The PDK used here is IHP SG13G2 with a modified .lib file: the timing, capacitance and power values were changed, while the .lef, .gds and wire RC files are unchanged. All results below are for the modified .lib, and differ from what the original PDK gives.

File: src/rtl/dm_arbiter.sv
// dm_arbiter: two-port round-robin arbiter and access sequencer in front of
// the byte-addressed data memory. Requester A is the pipeline MEM stage,
// requester B the loader/debug port. Every granted access runs
// IDLE/RESP -> ACCESS -> RESP. Accesses with an unsupported type or past the
// end of memory are rejected and never reach the memory.
//
// Build option: define DM_ARB_ALIGN_CHECK_EN to also reject misaligned half
// and word accesses. Without it, misaligned accesses go to memory unchanged.
//
// state  | meaning
// -------+------------------------------------------------------------------
// IDLE   | no access in flight; arbitrate among raised requests
// ACCESS | drive dm_* from latched fields, capture read data (gnt high here)
// RESP   | rvalid/err for the owner; arbitrate again for back-to-back use
module dm_arbiter #(
  parameter int MEM_BYTES = 1024
) (
  input  logic        clk,
  input  logic        rst,
  input  logic        a_req,
  input  logic        a_we,
  input  logic [2:0]  a_type,
  input  logic [31:0] a_addr,
  input  logic [31:0] a_wdata,
  output logic        a_gnt,
  output logic        a_rvalid,
  output logic [31:0] a_rdata,
  output logic        a_err,
  input  logic        b_req,
  input  logic        b_we,
  input  logic [2:0]  b_type,
  input  logic [31:0] b_addr,
  input  logic [31:0] b_wdata,
  output logic        b_gnt,
  output logic        b_rvalid,
  output logic [31:0] b_rdata,
  output logic        b_err,
  output logic        dm_MemWrite,
  output logic        dm_MemRead,
  output logic [2:0]  dm_DMType,
  output logic [31:0] dm_Address,
  output logic [31:0] dm_Write_data,
  input  logic [31:0] dm_Read_data
);

  typedef enum logic [1:0] {IDLE, ACCESS, RESP} state_t;

  localparam logic        OWN_A     = 1'b0;
  localparam logic        OWN_B     = 1'b1;
  localparam logic [32:0] MEM_LIMIT = 33'(MEM_BYTES);

  state_t      state;
  logic        owner;
  logic        last_owner;
  logic        l_we;
  logic [2:0]  l_type;
  logic [31:0] l_addr;
  logic [31:0] l_wdata;
  logic        l_legal;

  logic        win_a;
  logic        win_b;
  logic        s_we;
  logic [2:0]  s_type;
  logic [31:0] s_addr;
  logic [31:0] s_wdata;
  logic [2:0]  s_size;
  logic [32:0] s_end;
  logic        s_legal;
  logic        in_access;
  logic [31:0] cap_data;

  // Round robin: on a tie the requester that did not win last time goes first.
  assign win_a = a_req && (!b_req || (last_owner == OWN_B));
  assign win_b = b_req && !win_a;

  // Select the winning requester's fields for latching.
  always_comb begin
    if (win_b) begin
      s_we    = b_we;
      s_type  = b_type;
      s_addr  = b_addr;
      s_wdata = b_wdata;
    end else begin
      s_we    = a_we;
      s_type  = a_type;
      s_addr  = a_addr;
      s_wdata = a_wdata;
    end
  end

  // Legality of the selected request; the end address is 33 bits so an
  // address near 2^32 cannot wrap back into range.
  always_comb begin
    case (s_type[1:0])
      2'b00:   s_size = 3'd1;
      2'b01:   s_size = 3'd2;
      default: s_size = 3'd4;
    endcase
    s_end   = {1'b0, s_addr} + {30'b0, s_size};
    s_legal = (s_type[1:0] != 2'b11) && (s_end <= MEM_LIMIT);
`ifdef DM_ARB_ALIGN_CHECK_EN
    if ((s_size == 3'd2) && s_addr[0])
      s_legal = 1'b0;
    if ((s_size == 3'd4) && (s_addr[1:0] != 2'b00))
      s_legal = 1'b0;
`endif
  end

  // Memory side is only active in ACCESS; the write strobe is also killed by
  // reset so a reset edge can never commit a half-finished store.
  assign in_access     = (state == ACCESS);
  assign dm_MemWrite   = in_access && l_legal && l_we && !rst;
  assign dm_MemRead    = in_access && l_legal && !l_we;
  assign dm_DMType     = in_access ? l_type  : 3'b000;
  assign dm_Address    = in_access ? l_addr  : 32'h0;
  assign dm_Write_data = in_access ? l_wdata : 32'h0;
  assign cap_data      = (l_legal && !l_we) ? dm_Read_data : 32'h0;

  // Sequencer FSM with registered grant/response outputs.
  always_ff @(posedge clk) begin
    if (rst) begin
      state      <= IDLE;
      owner      <= OWN_A;
      last_owner <= OWN_B;
      l_we       <= 1'b0;
      l_type     <= 3'b000;
      l_addr     <= 32'h0;
      l_wdata    <= 32'h0;
      l_legal    <= 1'b0;
      a_gnt      <= 1'b0;
      b_gnt      <= 1'b0;
      a_rvalid   <= 1'b0;
      b_rvalid   <= 1'b0;
      a_err      <= 1'b0;
      b_err      <= 1'b0;
      a_rdata    <= 32'h0;
      b_rdata    <= 32'h0;
    end else begin
      a_gnt    <= 1'b0;
      b_gnt    <= 1'b0;
      a_rvalid <= 1'b0;
      b_rvalid <= 1'b0;
      a_err    <= 1'b0;
      b_err    <= 1'b0;
      case (state)
        IDLE, RESP: begin
          if (win_a || win_b) begin
            owner      <= win_b;
            last_owner <= win_b;
            l_we       <= s_we;
            l_type     <= s_type;
            l_addr     <= s_addr;
            l_wdata    <= s_wdata;
            l_legal    <= s_legal;
            a_gnt      <= win_a;
            b_gnt      <= win_b;
            state      <= ACCESS;
          end else begin
            state <= IDLE;
          end
        end
        ACCESS: begin
          if (owner == OWN_A) begin
            a_rvalid <= 1'b1;
            a_err    <= !l_legal;
            a_rdata  <= cap_data;
          end else begin
            b_rvalid <= 1'b1;
            b_err    <= !l_legal;
            b_rdata  <= cap_data;
          end
          state <= RESP;
        end
        default: state <= IDLE;
      endcase
    end
  end

endmodule

File: config.mk
export PLATFORM = ihp-sg13g2
export DESIGN_NAME = dm_arbiter
export DESIGN_NICKNAME = d
export VERILOG_FILES = /design/src/rtl/dm_arbiter.sv
export SDC_FILE = /design/constraint.sdc
export NUM_CORES = 1
export LEC_CHECK = 0
export BUFFER_PORTS_ARGS = -buffer_cell sg13g2_buf_2
export CAP_MARGIN = 10
export CELL_PAD_IN_SITES_DETAIL_PLACEMENT = 0
export CELL_PAD_IN_SITES_GLOBAL_PLACEMENT = 1
export CORE_MARGIN = 20
export CORE_UTILIZATION = 42
export CTS_BUF_LIST = sg13g2_buf_4 sg13g2_buf_8
export DETAILED_ROUTE_END_ITERATION = 8
export LIB_FILES = /design/modified/sg13g2_stdcell_typ_1p20V_25C.lib
export PLACE_DENSITY = 0.92
export RECOVER_POWER = 50
export SYNTH_ARGS = -nofsm -noshare
export SYNTH_HDL_FRONTEND = slang
export SYNTH_SLANG_ARGS = --single-unit
File: constraint.sdc
create_clock -name clk -period 2.45 [get_ports clk]
set_clock_uncertainty 0.2 [all_clocks]
set_input_delay 0.1225 -clock clk [delete_from_list [all_inputs] [get_ports clk]]
set_output_delay 0.1225 -clock clk [all_outputs]
set_load 0.05 [all_outputs]
File: ihp-sg13g2_excerpts/config.mk
# Some lines of ihp-sg13g2/config.mk
# The design's config.mk overrides what is set with ?=.
export DONT_USE_CELLS += \
sg13g2_lgcp_1 \
sg13g2_sighold \
sg13g2_slgcp_1 \
sg13g2_dfrbp_2
export IO_PLACER_V ?= Metal2
export IO_PLACER_H ?= Metal3
export MIN_ROUTING_LAYER    ?= Metal2
export MAX_ROUTING_LAYER    ?= Metal5
File: ihp-sg13g2_excerpts/tech.lef
# Some lines of ihp-sg13g2/lef/sg13g2_tech.lef
LAYER Metal1
  TYPE ROUTING ;
  DIRECTION HORIZONTAL ;
  PITCH 0.42 ;
  WIDTH 0.16 ;
END Metal1
LAYER Metal2
  TYPE ROUTING ;
  DIRECTION VERTICAL ;
  PITCH 0.48 ;
  WIDTH 0.20 ;
END Metal2
LAYER Metal3
  TYPE ROUTING ;
  DIRECTION HORIZONTAL ;
  PITCH 0.42 ;
  WIDTH 0.20 ;
END Metal3
LAYER Metal4
  TYPE ROUTING ;
  DIRECTION VERTICAL ;
  PITCH 0.48 ;
  WIDTH 0.20 ;
END Metal4
LAYER Metal5
  TYPE ROUTING ;
  DIRECTION HORIZONTAL ;
  PITCH 0.42 ;
  WIDTH 0.20 ;
END Metal5
# Some lines of ihp-sg13g2/lef/sg13g2_stdcell.lef
SITE CoreSite
  CLASS CORE ;
  SIZE 0.48 BY 3.78 ;
END CoreSite
File: ihp-sg13g2_excerpts/setRC.tcl
# Some lines of ihp-sg13g2/setRC.tcl
# Resistance in kohm and capacitance in pF, per um of wire. Final timing uses extracted values instead.
set_layer_rc -layer Metal2 -resistance 2.53519E-03 -capacitance 1.69121E-04
set_layer_rc -layer Metal3 -resistance 1.54329E-03 -capacitance 1.82832E-04
set_layer_rc -layer Metal4 -resistance 6.31424E-04 -capacitance 1.66454E-04
set_layer_rc -layer Metal5 -resistance 6.84051E-04 -capacitance 8.57431E-05
set_wire_rc -signal -resistance 2.07259E-03 -capacitance 1.73072E-04
set_wire_rc -clock -resistance 2.48603E-03 -capacitance 1.44812E-04
File: ihp-sg13g2_excerpts/modified/cells.lib
/* modified .lib: these are not the original PDK's values */
/* An excerpt, not the whole library; the values are the modified ones that the flow read. It holds,
   for a selection of cell families, the type with the most instances after synthesis of the first
   run. It also covers part of the worst setup path after synthesis of the first run. Some of that
   path's arcs have their delay table, with only the index points near the path's slews and loads.
   Of an arc's conditions, only those that set its delay on the path are kept. Further tables are
   examples, with their first few index points only. Everything else is left out. */
/* /design/modified/sg13g2_stdcell_typ_1p20V_25C.lib (modified) */
library (sg13g2_stdcell_typ_1p20V_25C) {
  delay_model : table_lookup;
  capacitive_load_unit (1,pf);
  leakage_power_unit : "1pW";
  time_unit : "1ns";
  voltage_unit : "1V";
  input_threshold_pct_fall : 50;
  input_threshold_pct_rise : 50;
  nom_voltage : 1.2;
  output_threshold_pct_fall : 50;
  output_threshold_pct_rise : 50;
  slew_lower_threshold_pct_fall : 20;
  slew_lower_threshold_pct_rise : 20;
  slew_upper_threshold_pct_fall : 80;
  slew_upper_threshold_pct_rise : 80;
  power_lut_template (POWER_7x7ds1) {
    variable_1 : input_transition_time;
    variable_2 : total_output_net_capacitance;
  }
  lu_table_template (TIMING_DELAY_7x7ds1) {
    variable_1 : input_net_transition;
    variable_2 : total_output_net_capacitance;
  }
  power_lut_template (passive_POWER_7x1ds1) {
    variable_1 : input_transition_time;
  }
  cell (sg13g2_a21oi_1) {
    area : 9.072;
    cell_leakage_power : 130.504;
    pin (Y) {
      direction : "output";
      function : "!((A1*A2)+B1)";
      max_capacitance : 0.3;
      timing () {
        related_pin : "A1";
        timing_sense : negative_unate;
        timing_type : combinational;
        cell_rise (TIMING_DELAY_7x7ds1) {
          index_1 ("0.0186, 0.0966, 0.174");
          index_2 ("0.001, 0.0234");
          values ( \
            "0.0389355, 0.148323", \
            "0.0602977, 0.175264", \
            "0.0719914, 0.197915" \
          );
        }
      }
      internal_power () {
        related_pin : "B1";
        rise_power (POWER_7x7ds1) {
          index_1 ("0.0186, 0.0966");
          index_2 ("0.001, 0.0234");
          values ( \
            "0.0030426, 0.00364966", \
            "0.00296195, 0.00331201" \
          );
        }
      }
    }
    pin (A1) {
      direction : "input";
      capacitance : 0.00325503;
      rise_capacitance : 0.00322479;
      fall_capacitance : 0.00328527;
    }
    pin (A2) {
      direction : "input";
      capacitance : 0.00329345;
      rise_capacitance : 0.00334349;
      fall_capacitance : 0.00324341;
    }
    pin (B1) {
      direction : "input";
      capacitance : 0.00310855;
      rise_capacitance : 0.0031847;
      fall_capacitance : 0.00303241;
    }
  }
  cell (sg13g2_and2_1) {
    area : 9.072;
    cell_leakage_power : 103.208;
    pin (X) {
      direction : "output";
      function : "(A*B)";
      max_capacitance : 0.3;
      timing () {
        related_pin : "A";
        timing_sense : positive_unate;
        timing_type : combinational;
        cell_rise (TIMING_DELAY_7x7ds1) {
          index_1 ("0.0186, 0.0966, 0.174");
          index_2 ("0.001, 0.0234");
          values ( \
            "0.0424304, 0.0864525", \
            "0.0630318, 0.107677", \
            "0.076551, 0.121725" \
          );
        }
      }
    }
    pin (A) {
      direction : "input";
      capacitance : 0.00259341;
      rise_capacitance : 0.00259526;
      fall_capacitance : 0.00259155;
    }
    pin (B) {
      direction : "input";
      capacitance : 0.00258684;
      rise_capacitance : 0.00264129;
      fall_capacitance : 0.00253239;
    }
  }
  cell (sg13g2_buf_1) {
    area : 7.2576;
    cell_leakage_power : 155.547;
    pin (X) {
      direction : "output";
      function : "A";
      max_capacitance : 0.3;
    }
    pin (A) {
      direction : "input";
      capacitance : 0.00310084;
      rise_capacitance : 0.00314104;
      fall_capacitance : 0.00306065;
    }
  }
  cell (sg13g2_buf_2) {
    area : 9.072;
    pin (X) {
      direction : "output";
      function : "A";
      max_capacitance : 0.6;
      timing () {
        related_pin : "A";
        timing_sense : positive_unate;
        timing_type : combinational;
        cell_rise (TIMING_DELAY_7x7ds1) {
          index_1 ("0.0186, 0.0966");
          index_2 ("0.001, 0.0468, 0.078");
          values ( \
            "0.0465367, 0.104748, 0.141073", \
            "0.077612, 0.13672, 0.173005" \
          );
        }
      }
    }
    pin (A) {
      direction : "input";
      capacitance : 0.00358839;
      rise_capacitance : 0.00364831;
      fall_capacitance : 0.00352846;
    }
  }
  cell (sg13g2_dfrbpq_1) {
    area : 48.9888;
    cell_leakage_power : 403.308;
    pin (Q) {
      direction : "output";
      function : "IQ";
      max_capacitance : 0.3;
      timing () {
        related_pin : "CLK";
        timing_sense : non_unate;
        timing_type : rising_edge;
        cell_rise (TIMING_DELAY_7x7ds1) {
          index_1 ("0.0186, 0.0966, 0.174");
          index_2 ("0.001, 0.0234");
          values ( \
            "0.107855, 0.152874", \
            "0.133779, 0.179194", \
            "0.151491, 0.196822" \
          );
        }
      }
    }
    pin (CLK) {
      direction : "input";
      capacitance : 0.00396064;
      rise_capacitance : 0.00424617;
      fall_capacitance : 0.00362752;
      internal_power () {
        rise_power (passive_POWER_7x1ds1) {
          index_1 ("0.0186, 0.0966");
          values ( \
            "0.00916884, 0.00884821" \
          );
        }
      }
    }
    pin (D) {
      direction : "input";
      capacitance : 0.00203006;
      rise_capacitance : 0.00201563;
      fall_capacitance : 0.0020445;
    }
    pin (RESET_B) {
      direction : "input";
      capacitance : 0.00727392;
      rise_capacitance : 0.00728812;
      fall_capacitance : 0.00726208;
    }
    ff (IQ,IQN) {
      clear : "RESET_B'";
      clocked_on : "CLK";
      next_state : "D";
    }
  }
  cell (sg13g2_inv_1) {
    area : 5.4432;
    cell_leakage_power : 56.7029;
    pin (Y) {
      direction : "output";
      function : "!(A)";
      max_capacitance : 0.3;
      timing () {
        related_pin : "A";
        timing_sense : negative_unate;
        timing_type : combinational;
        cell_rise (TIMING_DELAY_7x7ds1) {
          index_1 ("0.0186, 0.0966, 0.174");
          index_2 ("0.001, 0.0234, 0.039");
          values ( \
            "0.0197421, 0.081501, 0.123012", \
            "0.0382401, 0.122284, 0.165448", \
            "0.0474809, 0.154589, 0.202788" \
          );
        }
      }
    }
    pin (A) {
      direction : "input";
      capacitance : 0.00441587;
      rise_capacitance : 0.00449557;
      fall_capacitance : 0.00433619;
    }
  }
  cell (sg13g2_mux2_1) {
    area : 18.144;
    cell_leakage_power : 253.729;
    pin (X) {
      direction : "output";
      function : "(!S*A0)+(S*A1)";
      max_capacitance : 0.3;
      timing () {
        related_pin : "S";
        timing_sense : negative_unate;
        timing_type : combinational;
        when : "(A0 * !A1)";
        cell_fall (TIMING_DELAY_7x7ds1) {
          index_1 ("0.0966, 0.174");
          index_2 ("0.001, 0.0234");
          values ( \
            "0.116955, 0.161838", \
            "0.131421, 0.176224" \
          );
        }
      }
    }
    pin (A0) {
      direction : "input";
      capacitance : 0.00361472;
      rise_capacitance : 0.00366991;
      fall_capacitance : 0.0035595;
    }
    pin (A1) {
      direction : "input";
      capacitance : 0.00374999;
      rise_capacitance : 0.00380497;
      fall_capacitance : 0.00369502;
    }
    pin (S) {
      direction : "input";
      capacitance : 0.0065654;
      rise_capacitance : 0.00662557;
      fall_capacitance : 0.00650524;
    }
  }
  cell (sg13g2_nand2_1) {
    area : 7.2576;
    cell_leakage_power : 116.181;
    pin (Y) {
      direction : "output";
      function : "!(A*B)";
      max_capacitance : 0.3;
      timing () {
        related_pin : "B";
        timing_sense : negative_unate;
        timing_type : combinational;
        cell_fall (TIMING_DELAY_7x7ds1) {
          index_1 ("0.0186, 0.0966");
          index_2 ("0.001, 0.0234");
          values ( \
            "0.0364633, 0.133302", \
            "0.0620822, 0.171662" \
          );
        }
      }
      internal_power () {
        related_pin : "B";
        rise_power (POWER_7x7ds1) {
          index_1 ("0.0186, 0.0966, 0.174");
          index_2 ("0.001, 0.0234, 0.039");
          values ( \
            "0.00147698, 0.00158869, 0.00157", \
            "0.00136147, 0.00148561, 0.00148955", \
            "0.00144956, 0.00143892, 0.00146702" \
          );
        }
      }
    }
    pin (A) {
      direction : "input";
      capacitance : 0.00334768;
      rise_capacitance : 0.00339606;
      fall_capacitance : 0.0032993;
    }
    pin (B) {
      direction : "input";
      capacitance : 0.00345462;
      rise_capacitance : 0.00359139;
      fall_capacitance : 0.00331783;
    }
  }
  cell (sg13g2_nor2_1) {
    area : 7.2576;
    cell_leakage_power : 120.239;
    pin (Y) {
      direction : "output";
      function : "!(A+B)";
      max_capacitance : 0.3;
      timing () {
        related_pin : "A";
        timing_sense : negative_unate;
        timing_type : combinational;
        cell_rise (TIMING_DELAY_7x7ds1) {
          index_1 ("0.0186, 0.0966, 0.174");
          index_2 ("0.001, 0.0234");
          values ( \
            "0.0356557, 0.146979", \
            "0.055769, 0.173434", \
            "0.0666978, 0.196517" \
          );
        }
      }
    }
    pin (A) {
      direction : "input";
      capacitance : 0.00310149;
      rise_capacitance : 0.00307242;
      fall_capacitance : 0.00313056;
    }
    pin (B) {
      direction : "input";
      capacitance : 0.00297744;
      rise_capacitance : 0.00305263;
      fall_capacitance : 0.00290225;
    }
  }
  cell (sg13g2_o21ai_1) {
    area : 9.072;
    cell_leakage_power : 134.238;
    pin (Y) {
      direction : "output";
      function : "!((A1+A2)*B1)";
      max_capacitance : 0.3;
      timing () {
        related_pin : "A1";
        timing_sense : negative_unate;
        timing_type : combinational;
        cell_rise (TIMING_DELAY_7x7ds1) {
          index_1 ("0.0186, 0.0966");
          index_2 ("0.001, 0.0234");
          values ( \
            "0.0688467, 0.230336", \
            "0.0982087, 0.263713" \
          );
        }
      }
      timing () {
        related_pin : "A2";
        timing_sense : negative_unate;
        timing_type : combinational;
        cell_rise (TIMING_DELAY_7x7ds1) {
          index_1 ("0.0186, 0.0966, 0.174");
          index_2 ("0.001, 0.0234");
          values ( \
            "0.0602383, 0.222855", \
            "0.0905343, 0.259552", \
            "0.111798, 0.295399" \
          );
        }
      }
    }
    pin (A1) {
      direction : "input";
      capacitance : 0.00418072;
      rise_capacitance : 0.00429558;
      fall_capacitance : 0.00406586;
    }
    pin (A2) {
      direction : "input";
      capacitance : 0.00414234;
      rise_capacitance : 0.00437415;
      fall_capacitance : 0.00391054;
    }
    pin (B1) {
      direction : "input";
      capacitance : 0.00397994;
      rise_capacitance : 0.00409153;
      fall_capacitance : 0.00386835;
    }
  }
  cell (sg13g2_or4_1) {
    area : 14.5152;
    cell_leakage_power : 91.8407;
    pin (X) {
      direction : "output";
      function : "(A+B+C+D)";
      max_capacitance : 0.3;
      timing () {
        related_pin : "A";
        timing_sense : positive_unate;
        timing_type : combinational;
        cell_rise (TIMING_DELAY_7x7ds1) {
          index_1 ("0.0186, 0.0966");
          index_2 ("0.001, 0.0234");
          values ( \
            "0.064848, 0.131703", \
            "0.106205, 0.172913" \
          );
        }
      }
    }
    pin (A) {
      direction : "input";
      capacitance : 0.00263961;
      rise_capacitance : 0.00265304;
      fall_capacitance : 0.00262617;
    }
    pin (B) {
      direction : "input";
      capacitance : 0.00254709;
      rise_capacitance : 0.0025829;
      fall_capacitance : 0.0025113;
    }
    pin (C) {
      direction : "input";
      capacitance : 0.00251368;
      rise_capacitance : 0.00256568;
      fall_capacitance : 0.00246169;
    }
    pin (D) {
      direction : "input";
      capacitance : 0.00242994;
      rise_capacitance : 0.0025363;
      fall_capacitance : 0.00232357;
    }
  }
  cell (sg13g2_tiehi) {
    area : 7.2576;
    cell_leakage_power : 45.2916;
    pin (L_HI) {
      direction : "output";
      function : "1";
    }
  }
}
# results with the modified .lib
# Use of the excerpt's cells after synthesis of the first run
[synth_cells_by_type] cell_type="nand2_1" count=208 total_area_um2=1509.6
[synth_cells_by_type] cell_type="a21oi_1" count=203 total_area_um2=1841.6
[synth_cells_by_type] cell_type="dfrbpq_1" count=143 total_area_um2=7005.4
[synth_cells_by_type] cell_type="nor2_1" count=76 total_area_um2=551.6
[synth_cells_by_type] cell_type="and2_1" count=73 total_area_um2=662.3
[synth_cells_by_type] cell_type="buf_1" count=49 total_area_um2=355.6
[synth_cells_by_type] cell_type="buf_2" count=29 total_area_um2=263.1
[synth_cells_by_type] cell_type="o21ai_1" count=12 total_area_um2=108.9
[synth_cells_by_type] cell_type="inv_1" count=7 total_area_um2=38.1
[synth_cells_by_type] cell_type="or4_1" count=3 total_area_um2=43.5
[synth_cells_by_type] cell_type="mux2_1" count=1 total_area_um2=18.1
[synth_cells_by_type] cell_type="tiehi" count=1 total_area_um2=7.3
[synth_cells_by_type] cell_type="other types (18)" count=127 total_area_um2=1288.1
[synth_cells_by_type] cell_type="all cells" count=932 total_area_um2=13693.2

# Worst setup path after synthesis of the first run, arc by arc
# Ideal clock, no wire load.
[synth_path_start] kind="reg2reg" launch_clk_at_ns=0.0000
[synth_arcs] cell_type="dfrbpq_1" pins="CLK -> Q" edge_in_out="rise -> rise" in_slew_ns=0.0000 fanout=4 load_pF=0.0171 arc_delay_ns=0.1340 t_out_ns=0.1340
[synth_arcs] cell_type="nand2_2" pins="A -> Y" edge_in_out="rise -> fall" in_slew_ns=0.0546 fanout=3 load_pF=0.0090 arc_delay_ns=0.0590 t_out_ns=0.1931
[synth_arcs] cell_type="nand2_1" pins="B -> Y" edge_in_out="fall -> rise" in_slew_ns=0.0471 fanout=2 load_pF=0.0156 arc_delay_ns=0.0848 t_out_ns=0.2779
[synth_arcs] cell_type="buf_2" pins="A -> X" edge_in_out="rise -> rise" in_slew_ns=0.0830 fanout=10 load_pF=0.0369 arc_delay_ns=0.1184 t_out_ns=0.3962
[synth_arcs] cell_type="nand2_1" pins="B -> Y" edge_in_out="rise -> fall" in_slew_ns=0.0711 fanout=2 load_pF=0.0072 arc_delay_ns=0.0827 t_out_ns=0.4789
[synth_arcs] cell_type="o21ai_1" pins="A2 -> Y" edge_in_out="fall -> rise" in_slew_ns=0.0595 fanout=1 load_pF=0.0066 arc_delay_ns=0.1178 t_out_ns=0.5967
[synth_arcs] cell_type="mux2_1" pins="S -> X" edge_in_out="rise -> fall" in_slew_ns=0.1091 fanout=1 load_pF=0.0041 arc_delay_ns=0.1254 t_out_ns=0.7221
[synth_arcs] cell_type="o21ai_1" pins="A1 -> Y" edge_in_out="fall -> rise" in_slew_ns=0.0263 fanout=1 load_pF=0.0020 arc_delay_ns=0.0791 t_out_ns=0.8012
[synth_capture] arrival_ns=0.8012 t_required_ns=2.1612 path_slack_ns=1.3600

# results with the modified .lib
==> results_tabular.tex, run 1 <==
\begin{tabular}{lr}
\hline
Metric & Value \\
\hline
\multicolumn{2}{l}{\textbf{Status}} \\
\quad Status & finished, violations left \\
\quad Violated checks & fanout limit \\
\multicolumn{2}{l}{\textbf{Setup path}} \\
\quad Delay contributed by the slowest stage of the critical path & 0.32 ns \\
\quad Data arrival, critical path & 1.83 ns \\
\quad Most common cell on crit path & buf\_1 \\
\quad Cell with the largest stage delay on the worst path & dlygate4sd3\_1 \\
\quad Cell class contributing the biggest share of worst-path delay & buffers and inverters \\
\quad Path type of the worst setup path & in2reg \\
\quad Required arrival time at the worst endpoint & 2.43 ns \\
\quad Worst setup SP type & primary input \\
\quad Kind of end point of the critical path & flop \\
\quad Number of buffer and inverter instances along the worst setup path & 6 \\
\quad Crit Path Max Fanout & 8 \\
\quad Cell-by-cell trace of the critical path & dlygate4sd3\_1 -> buf\_2 -> nand2\_2 -> nand2\_1 -> buf\_1 -> buf\_1 -> buf\_1 -> nand2\_1 -> a21oi\_1 -> dlygate4sd3\_1 -> a21oi\_1 -> nor2\_1 \\
\multicolumn{2}{l}{\textbf{Yosys}} \\
\quad Netlist area before placement & 0.01369 sq mm \\
\quad Register area share after synthesis & 51.16\% \\
\quad Proportion of synthesized area in mux cells & 0.1325\% \\
\quad Simple-gate area share of the yosys netlist & 28.69\% \\
\quad Synthesized instance count & 932 \\
\quad Xor/xnor share of the synthesized area & 0\% \\
\quad Flip-flop and latch count after synthesis & 143 \\
\quad Avg Inst Size Synth & 14.69 sq um \\
\quad Yosys Warn Count & 1 \\
\quad Dominant combinational cell family by area after synthesis & simple AND/OR/NAND/NOR gates \\
\quad Number of different library cells in the post-synthesis netlist & 30 \\
\quad Compound-gate portion of the synthesized area & 15.00\% \\
\multicolumn{2}{l}{\textbf{Clock network}} \\
\quad Root Buffer & buf\_8 \\
\quad Number of resized instances in the post-cts repair step & 0 \\
\quad Register clock-pin slew on the reported worst setup and hold paths & 0.02 ns \\
\quad Number of clock sinks & 143 \\
\quad Clock Latency Late Sink & 0.27 ns \\
\quad H-tree levels & 5 \\
\quad TritonCTS clock tree & built \\
\quad Maximum buffer depth of the clock tree & 3 \\
\quad CTS buffer count & 49 \\
\multicolumn{2}{l}{\textbf{Cells and area}} \\
\quad Area delta synth->final & 57.53\% \\
\quad Fraction of final layout cells sized beyond drive strength 1 & 17.17\% \\
\quad Fin nets & 1,807 \\
\quad Filler Cells Inserted & 1,651 \\
\quad Final non-filler cell total & 1,648 \\
\quad Antenna diode instance count & 0 \\
\multicolumn{2}{l}{\textbf{Floorplanning}} \\
\quad Row count & 47 \\
\quad Height of the die & 220.6 um \\
\quad Die area & 0.04865 sq mm \\
\quad Tap Cells & 0 \\
\quad Placeable core region & 0.03198 sq mm \\
\quad Chip Width & 220.6 um \\
\quad Starting density of the core & 42.82\% \\
\quad I/O pin cnt & 311 \\
\multicolumn{2}{l}{\textbf{Detailed routing}} \\
\quad TritonRoute pass-1 iters & 4 \\
\quad Total wirelength of the detailed-routed design & 41.33 mm \\
\quad Post-route ant nets & 0 \\
\quad DR vias/cell & 5.325 \\
\quad DRC Markers & 0 \\
\quad Routed WL per cell & 25.08 um \\
\quad Total number of vias & 8,775 \\
\quad Initial detailed-routing violation count & 505 \\
\multicolumn{2}{l}{\textbf{Power}} \\
\quad Pwr Density & 279.1 mW/mm\^{}2 \\
\quad Total power of the final layout & 6.021 mW \\
\quad IR drop worst, VDD & 5.370 mV \\
\quad Static Leakage & 756.0 nW \\
\multicolumn{2}{l}{\textbf{Placed design}} \\
\quad Final weighted congestion in routability-driven placement & 0.6023 \\
\quad Detailed Place HPWL & 31.03 mm \\
\quad Cell count after placement & 1,412 \\
\quad Post-Place Setup Slack & 0.9363 ns \\
\quad Port bufs & 310 \\
\multicolumn{2}{l}{\textbf{Timing}} \\
\quad Final worst-path cycle share & 75.35\% \\
\quad Setup-violating endpoint count in the final report & 0 \\
\quad Sum Neg Setup Slack & 0 ns \\
\quad Max-slew violations & 0 \\
\quad Setup repair after global routing missed its margin & no \\
\quad Final period demand of the worst path & 1.846 ns \\
\quad Least setup slack across all paths after layout & 0.6040 ns \\
\quad Total count of hold-check failures in the final report & 0 \\
\quad Least-Margin Pin Slew & 0.5187 ns \\
\quad Slew headroom & 79.31\% \\
\quad Upper clock frequency limit & 541.7 MHz \\
\quad Max-fanout violation count & 1 \\
\multicolumn{2}{l}{\textbf{Job}} \\
\quad Number of max-capacitance violations reported & 0 \\
\multicolumn{2}{l}{\textbf{Min path}} \\
\quad Hold Path Class & reg2reg \\
\multicolumn{2}{l}{\textbf{GRT}} \\
\quad Number of global-route vias before repair & 9,122 \\
\quad Global-route wire length before repair & 62.77 mm \\
\quad GR Overflow Total & 0 \\
\quad Antenna violations before repair & 0 \\
\quad Pin count of the biggest net entering global routing & 17 \\
\quad GR Util All Layers & 11.21\% \\
\hline
\end{tabular}
-- worst paths after layout --
kind / start / endpoint / slack (ns) / cells past startpoint
setup / recovery: a_req / l_addr[13] / 0.60 / 12
hold / removal: state[1] / state[1] / 0.009 / 1
setup reg to reg: last_owner / l_addr[13] / 0.71 / 10
hold reg to reg: state[1] / state[1] / 0.009 / 1
-- sequential cells by signal, summed over array words and instances, names as in the netlist --
register and flops:
a_rvalid 1, a_rdata 32, l_addr 32, l_wdata 32
state 2, owner 1, b_err 1, a_err 1
last_owner 1, l_legal 1, l_we 1, l_type 3
b_gnt 1, a_gnt 1, b_rvalid 1, b_rdata 32
-- layout by cell type (no fill, tap or decap), types with 15 or more instances in the layout --
master           n
dfrbpq_1       143
buf_8           49
tiehi          143
and2_1          73
dlygate4sd3_1  172
nand4_1         15
nand3_1         68
buf_1          187
nor2_1          76
a21oi_1        203
inv_1           22
buf_2          230
nand2_1        208
-- final cells by class --
cell class                 count  area, sq um  area share [%]
tie                          143         1038           4.811
timing repair buffer         589         6252           28.98
clock buffer                  49         1156           5.358
clock inverter                15        81.65          0.3785
multi-input combinational    702         6000           27.82
inverter                       7        38.10          0.1766
sequential                   143         7005           32.48
-- cell families (layout without fill, tap and decap cells) --
family | count (synthesis) | in the layout
other | 1 | 143
AND/OR/NAND/NOR | 478 | 478
flip-flops | 143 | 143
multiplexers | 1 | 1
AO/OA/AOI/OAI | 223 | 223
buffers and inverters | 86 | 660
-- where the power goes --
| group | switching, mW | internal [mW] |
|---|---|---|
| logic | 0.443 | 0.389 |
| clock network | 0.982 | 1.45 |
| registers | 0.0331 | 2.72 |
-- routing by layer --
layer	up-vias	GRT usage [%]	routed length, um
Metal1	4530	-	-
Metal2	3988	28.77	21980
Metal3	257	16.89	17580
Metal4	0	0.5572	1776
Metal5	-	0	0
-- what timing repair did --
action	in CTS	in global routing
endpoints found under the hold margin	138	0
hold buffers	172	0
setup buffers	0	0
-- synthesized netlist by cell type (all sizes together) --
| library cell | count | area, sq um |
|---|---|---|
| buf | 79 | 642.3 |
| a221oi | 4 | 58.06 |
| nand2 | 209 | 1520 |
| o21ai | 12 | 108.9 |
| nand4 | 15 | 163.3 |
| and3 | 1 | 12.70 |
| or2 | 2 | 19.96 |
| a21o | 1 | 12.70 |
| nand3b | 3 | 38.10 |
| mux2 | 1 | 18.14 |
| a21oi | 203 | 1842 |
| tiehi | 1 | 7.258 |
| nand2b | 4 | 36.29 |
| nor2 | 76 | 551.6 |
| inv | 7 | 38.10 |
| nor4 | 9 | 108.9 |
| nor2b | 3 | 27.22 |
| and4 | 2 | 29.03 |
| a22oi | 3 | 32.55 |
| and2 | 73 | 662.3 |
| nand3 | 68 | 616.9 |
| or4 | 3 | 43.55 |
| dfrbpq | 143 | 7005 |
| nor3 | 10 | 97.98 |
-- stage by stage --
step | hold slack, ns | utilization, % | cell area (sq um)
global placement | 0.005659 | 55.28 | 17680
finish | 0.009208 | 67.46 | 21570
CTS | 0.01131 | 67.93 | 21720
global route | 0.01940 | 67.46 | 21570
floorplan | -0.01931 | - | 14720
detailed placement | 0.006644 | 55.28 | 17680
(Power assumes the default switching activity.)
==> inputs of run 2 (changes only) <==
- CORE_UTILIZATION: 42 -> 35
- PLACE_DENSITY: 0.92 -> 0.82
- clock period: 2.45 -> 1.63 ns (I/O delays scaled with it)
# results with the modified .lib
==> results_tabular.tex, run 2 (synthesized netlist as in run 1, its figures left out) <==
\begin{tabular}{lr}
\hline
Metric & Value \\
\hline
\multicolumn{2}{l}{\textbf{Floorplanning}} \\
\quad Chip Width & 237.8 um \\
\quad Starting density of the core & 36.00\% \\
\quad Tap Cells & 0 \\
\quad Die area & 0.05655 sq mm \\
\quad Placeable core region & 0.03803 sq mm \\
\quad Height of the die & 237.8 um \\
\quad I/O pin cnt & 311 \\
\quad Row count & 51 \\
\multicolumn{2}{l}{\textbf{Timing}} \\
\quad Final period demand of the worst path & 1.593 ns \\
\quad Worst Hold Slack & 0.005130 ns \\
\quad Total count of hold-check failures in the final report & 0 \\
\quad Upper clock frequency limit & 627.9 MHz \\
\quad Max-fanout violation count & 1 \\
\quad Max-slew violations & 0 \\
\quad Least setup slack across all paths after layout & 0.03739 ns \\
\quad Final worst-path cycle share & 97.71\% \\
\quad Slew headroom & 87.98\% \\
\quad Setup-violating endpoint count in the final report & 0 \\
\quad Least-Margin Pin Slew & 0.3015 ns \\
\multicolumn{2}{l}{\textbf{Placed design}} \\
\quad Cell count after placement & 1,425 \\
\quad Detailed Place HPWL & 32.25 mm \\
\quad Port bufs & 310 \\
\quad Post-Place Setup Slack & 0.2904 ns \\
\quad Final weighted congestion in routability-driven placement & 0.6197 \\
\multicolumn{2}{l}{\textbf{Power}} \\
\quad Total power of the final layout & 9.089 mW \\
\quad Static Leakage & 1034 nW \\
\quad Pwr Density & 415.9 mW/mm\^{}2 \\
\quad IR drop worst, VDD & 9.438 mV \\
\multicolumn{2}{l}{\textbf{Min path}} \\
\quad Cells on Worst Hold Path & 6 \\
\quad Hold Path Class & in2reg \\
\multicolumn{2}{l}{\textbf{GRT}} \\
\quad Antenna violations before repair & 0 \\
\quad Pin count of the biggest net entering global routing & 17 \\
\quad Global-route wire length before repair & 64.84 mm \\
\quad Number of global-route vias before repair & 9,245 \\
\quad GR Overflow Total & 0 \\
\quad GR Util All Layers & 9.759\% \\
\multicolumn{2}{l}{\textbf{Cells and area}} \\
\quad Final non-filler cell total & 1,669 \\
\quad Fin nets & 1,828 \\
\quad Area delta synth->final & 59.60\% \\
\quad Fraction of final layout cells sized beyond drive strength 1 & 18.51\% \\
\quad Most common cell after layout, fill and taps aside & buf\_2 \\
\quad Filler Cells Inserted & 2,171 \\
\quad Most frequent cells in the layout & buf\_2 (254), nand2\_1 (207), a21oi\_1 (203), dlygate4sd3\_1 (180), buf\_1 (176) \\
\quad Antenna diode instance count & 0 \\
\multicolumn{2}{l}{\textbf{Clock network}} \\
\quad Clock Latency Late Sink & 0.27 ns \\
\quad Maximum buffer depth of the clock tree & 3 \\
\quad Number of clock sinks & 143 \\
\quad Buffers inserted during post-CTS setup optimization & 0 \\
\quad Root Buffer & buf\_8 \\
\quad H-tree levels & 5 \\
\quad CTS buffer count & 49 \\
\quad TritonCTS clock tree & built \\
\quad Register clock-pin slew on the reported worst setup and hold paths & 0.02 ns \\
\multicolumn{2}{l}{\textbf{Status}} \\
\quad Violated checks & fanout limit \\
\quad Status & finished, violations left \\
\multicolumn{2}{l}{\textbf{Detailed routing}} \\
\quad Routed WL per cell & 25.40 um \\
\quad DR vias/cell & 5.275 \\
\quad Wire length the detailed router placed on Metal2 & 21.55 mm \\
\quad Initial detailed-routing violation count & 518 \\
\quad DRC Markers & 0 \\
\quad Total wirelength of the detailed-routed design & 42.40 mm \\
\quad Metal4 routed WL & 2.114 mm \\
\quad Total number of vias & 8,804 \\
\quad Post-route ant nets & 0 \\
\quad TritonRoute pass-1 iters & 5 \\
\quad Routed Metal3 length & 18.73 mm \\
\multicolumn{2}{l}{\textbf{Setup path}} \\
\quad Worst setup SP type & primary input \\
\quad R2R cell count & 9 \\
\quad Kind of end point of the critical path & flop \\
\quad Crit Path Max Fanout & 8 \\
\quad Path type of the worst setup path & in2reg \\
\quad Data arrival, critical path & 1.58 ns \\
\quad Required arrival time at the worst endpoint & 1.62 ns \\
\multicolumn{2}{l}{\textbf{Job}} \\
\quad Number of max-capacitance violations reported & 0 \\
\hline
\end{tabular}
==> run 2: per-layer routing <==
metal   vias to the layer above  part of all wire (%)  GRT usage (%)
Metal2                     3985                    51          23.53
Metal3                      244                    44          15.64
Metal5                        -                0.0024              0
Metal1                     4573                     -              -
Metal4                        2                   5.0         0.7774
==> run 2: area by class of cell <==
| class | instances | area (sq um) | share of cell area, % |
|---|---|---|---|
| clock buffer | 49 | 1156 | 5.289 |
| clock inverter | 15 | 81.65 | 0.3736 |
| inverter | 7 | 38.10 | 0.1743 |
| multi-input combinational | 702 | 6015 | 27.52 |
| sequential | 143 | 7005 | 32.05 |
| tie | 143 | 1038 | 4.749 |
| timing repair buffer | 610 | 6521 | 29.84 |
==> run 2: per-stage QoR <==
step                      instance area [sq um]  util, %  setup TNS [ns]
after floorplan                           14720        -               0
after global placement                    17800    46.80               0
after detailed placement                  17800    46.80               0
after CTS                                 21970    57.78               0
after global routing                      21850    57.46        -0.03311
final                                     21850    57.46               0
==> run 2: repair_timing <==
item	4_1_cts	5_1_grt
resized for setup	0	13
setup endpoints to repair	0	73
hold buffers	180	0
hold endpoints to repair	137	0
==> run 2: worst max-delay path: stages <==
cell           delay, ns
dlygate4sd3_1       0.31
buf_2               0.08
nand2_2             0.06
and2_1              0.13
buf_1               0.17
buf_2               0.14
nand2_1             0.09
a21oi_1             0.09
dlygate4sd3_1       0.34
a21oi_1             0.03
nor2_1              0.05
==> run 2: power breakdown <==
group / total [mW] / internal, mW / switching, mW
combinational: 1.27 / 0.599 / 0.671
sequential: 4.14 / 4.09 / 0.0522
clock: 3.68 / 2.18 / 1.49
total: 9.09 / 6.87 / 2.22
==> run 2: path summary, 6_finish.rpt <==
kind	slack, ns	to	startpoint
worst max register to register	0.09	l_addr[5]	state[0]
worst min register to register	0.005	state[1]	state[1]
worst max-delay path	0.04	l_addr[28]	a_req
worst min-delay path	0.005	l_legal	a_addr[28]
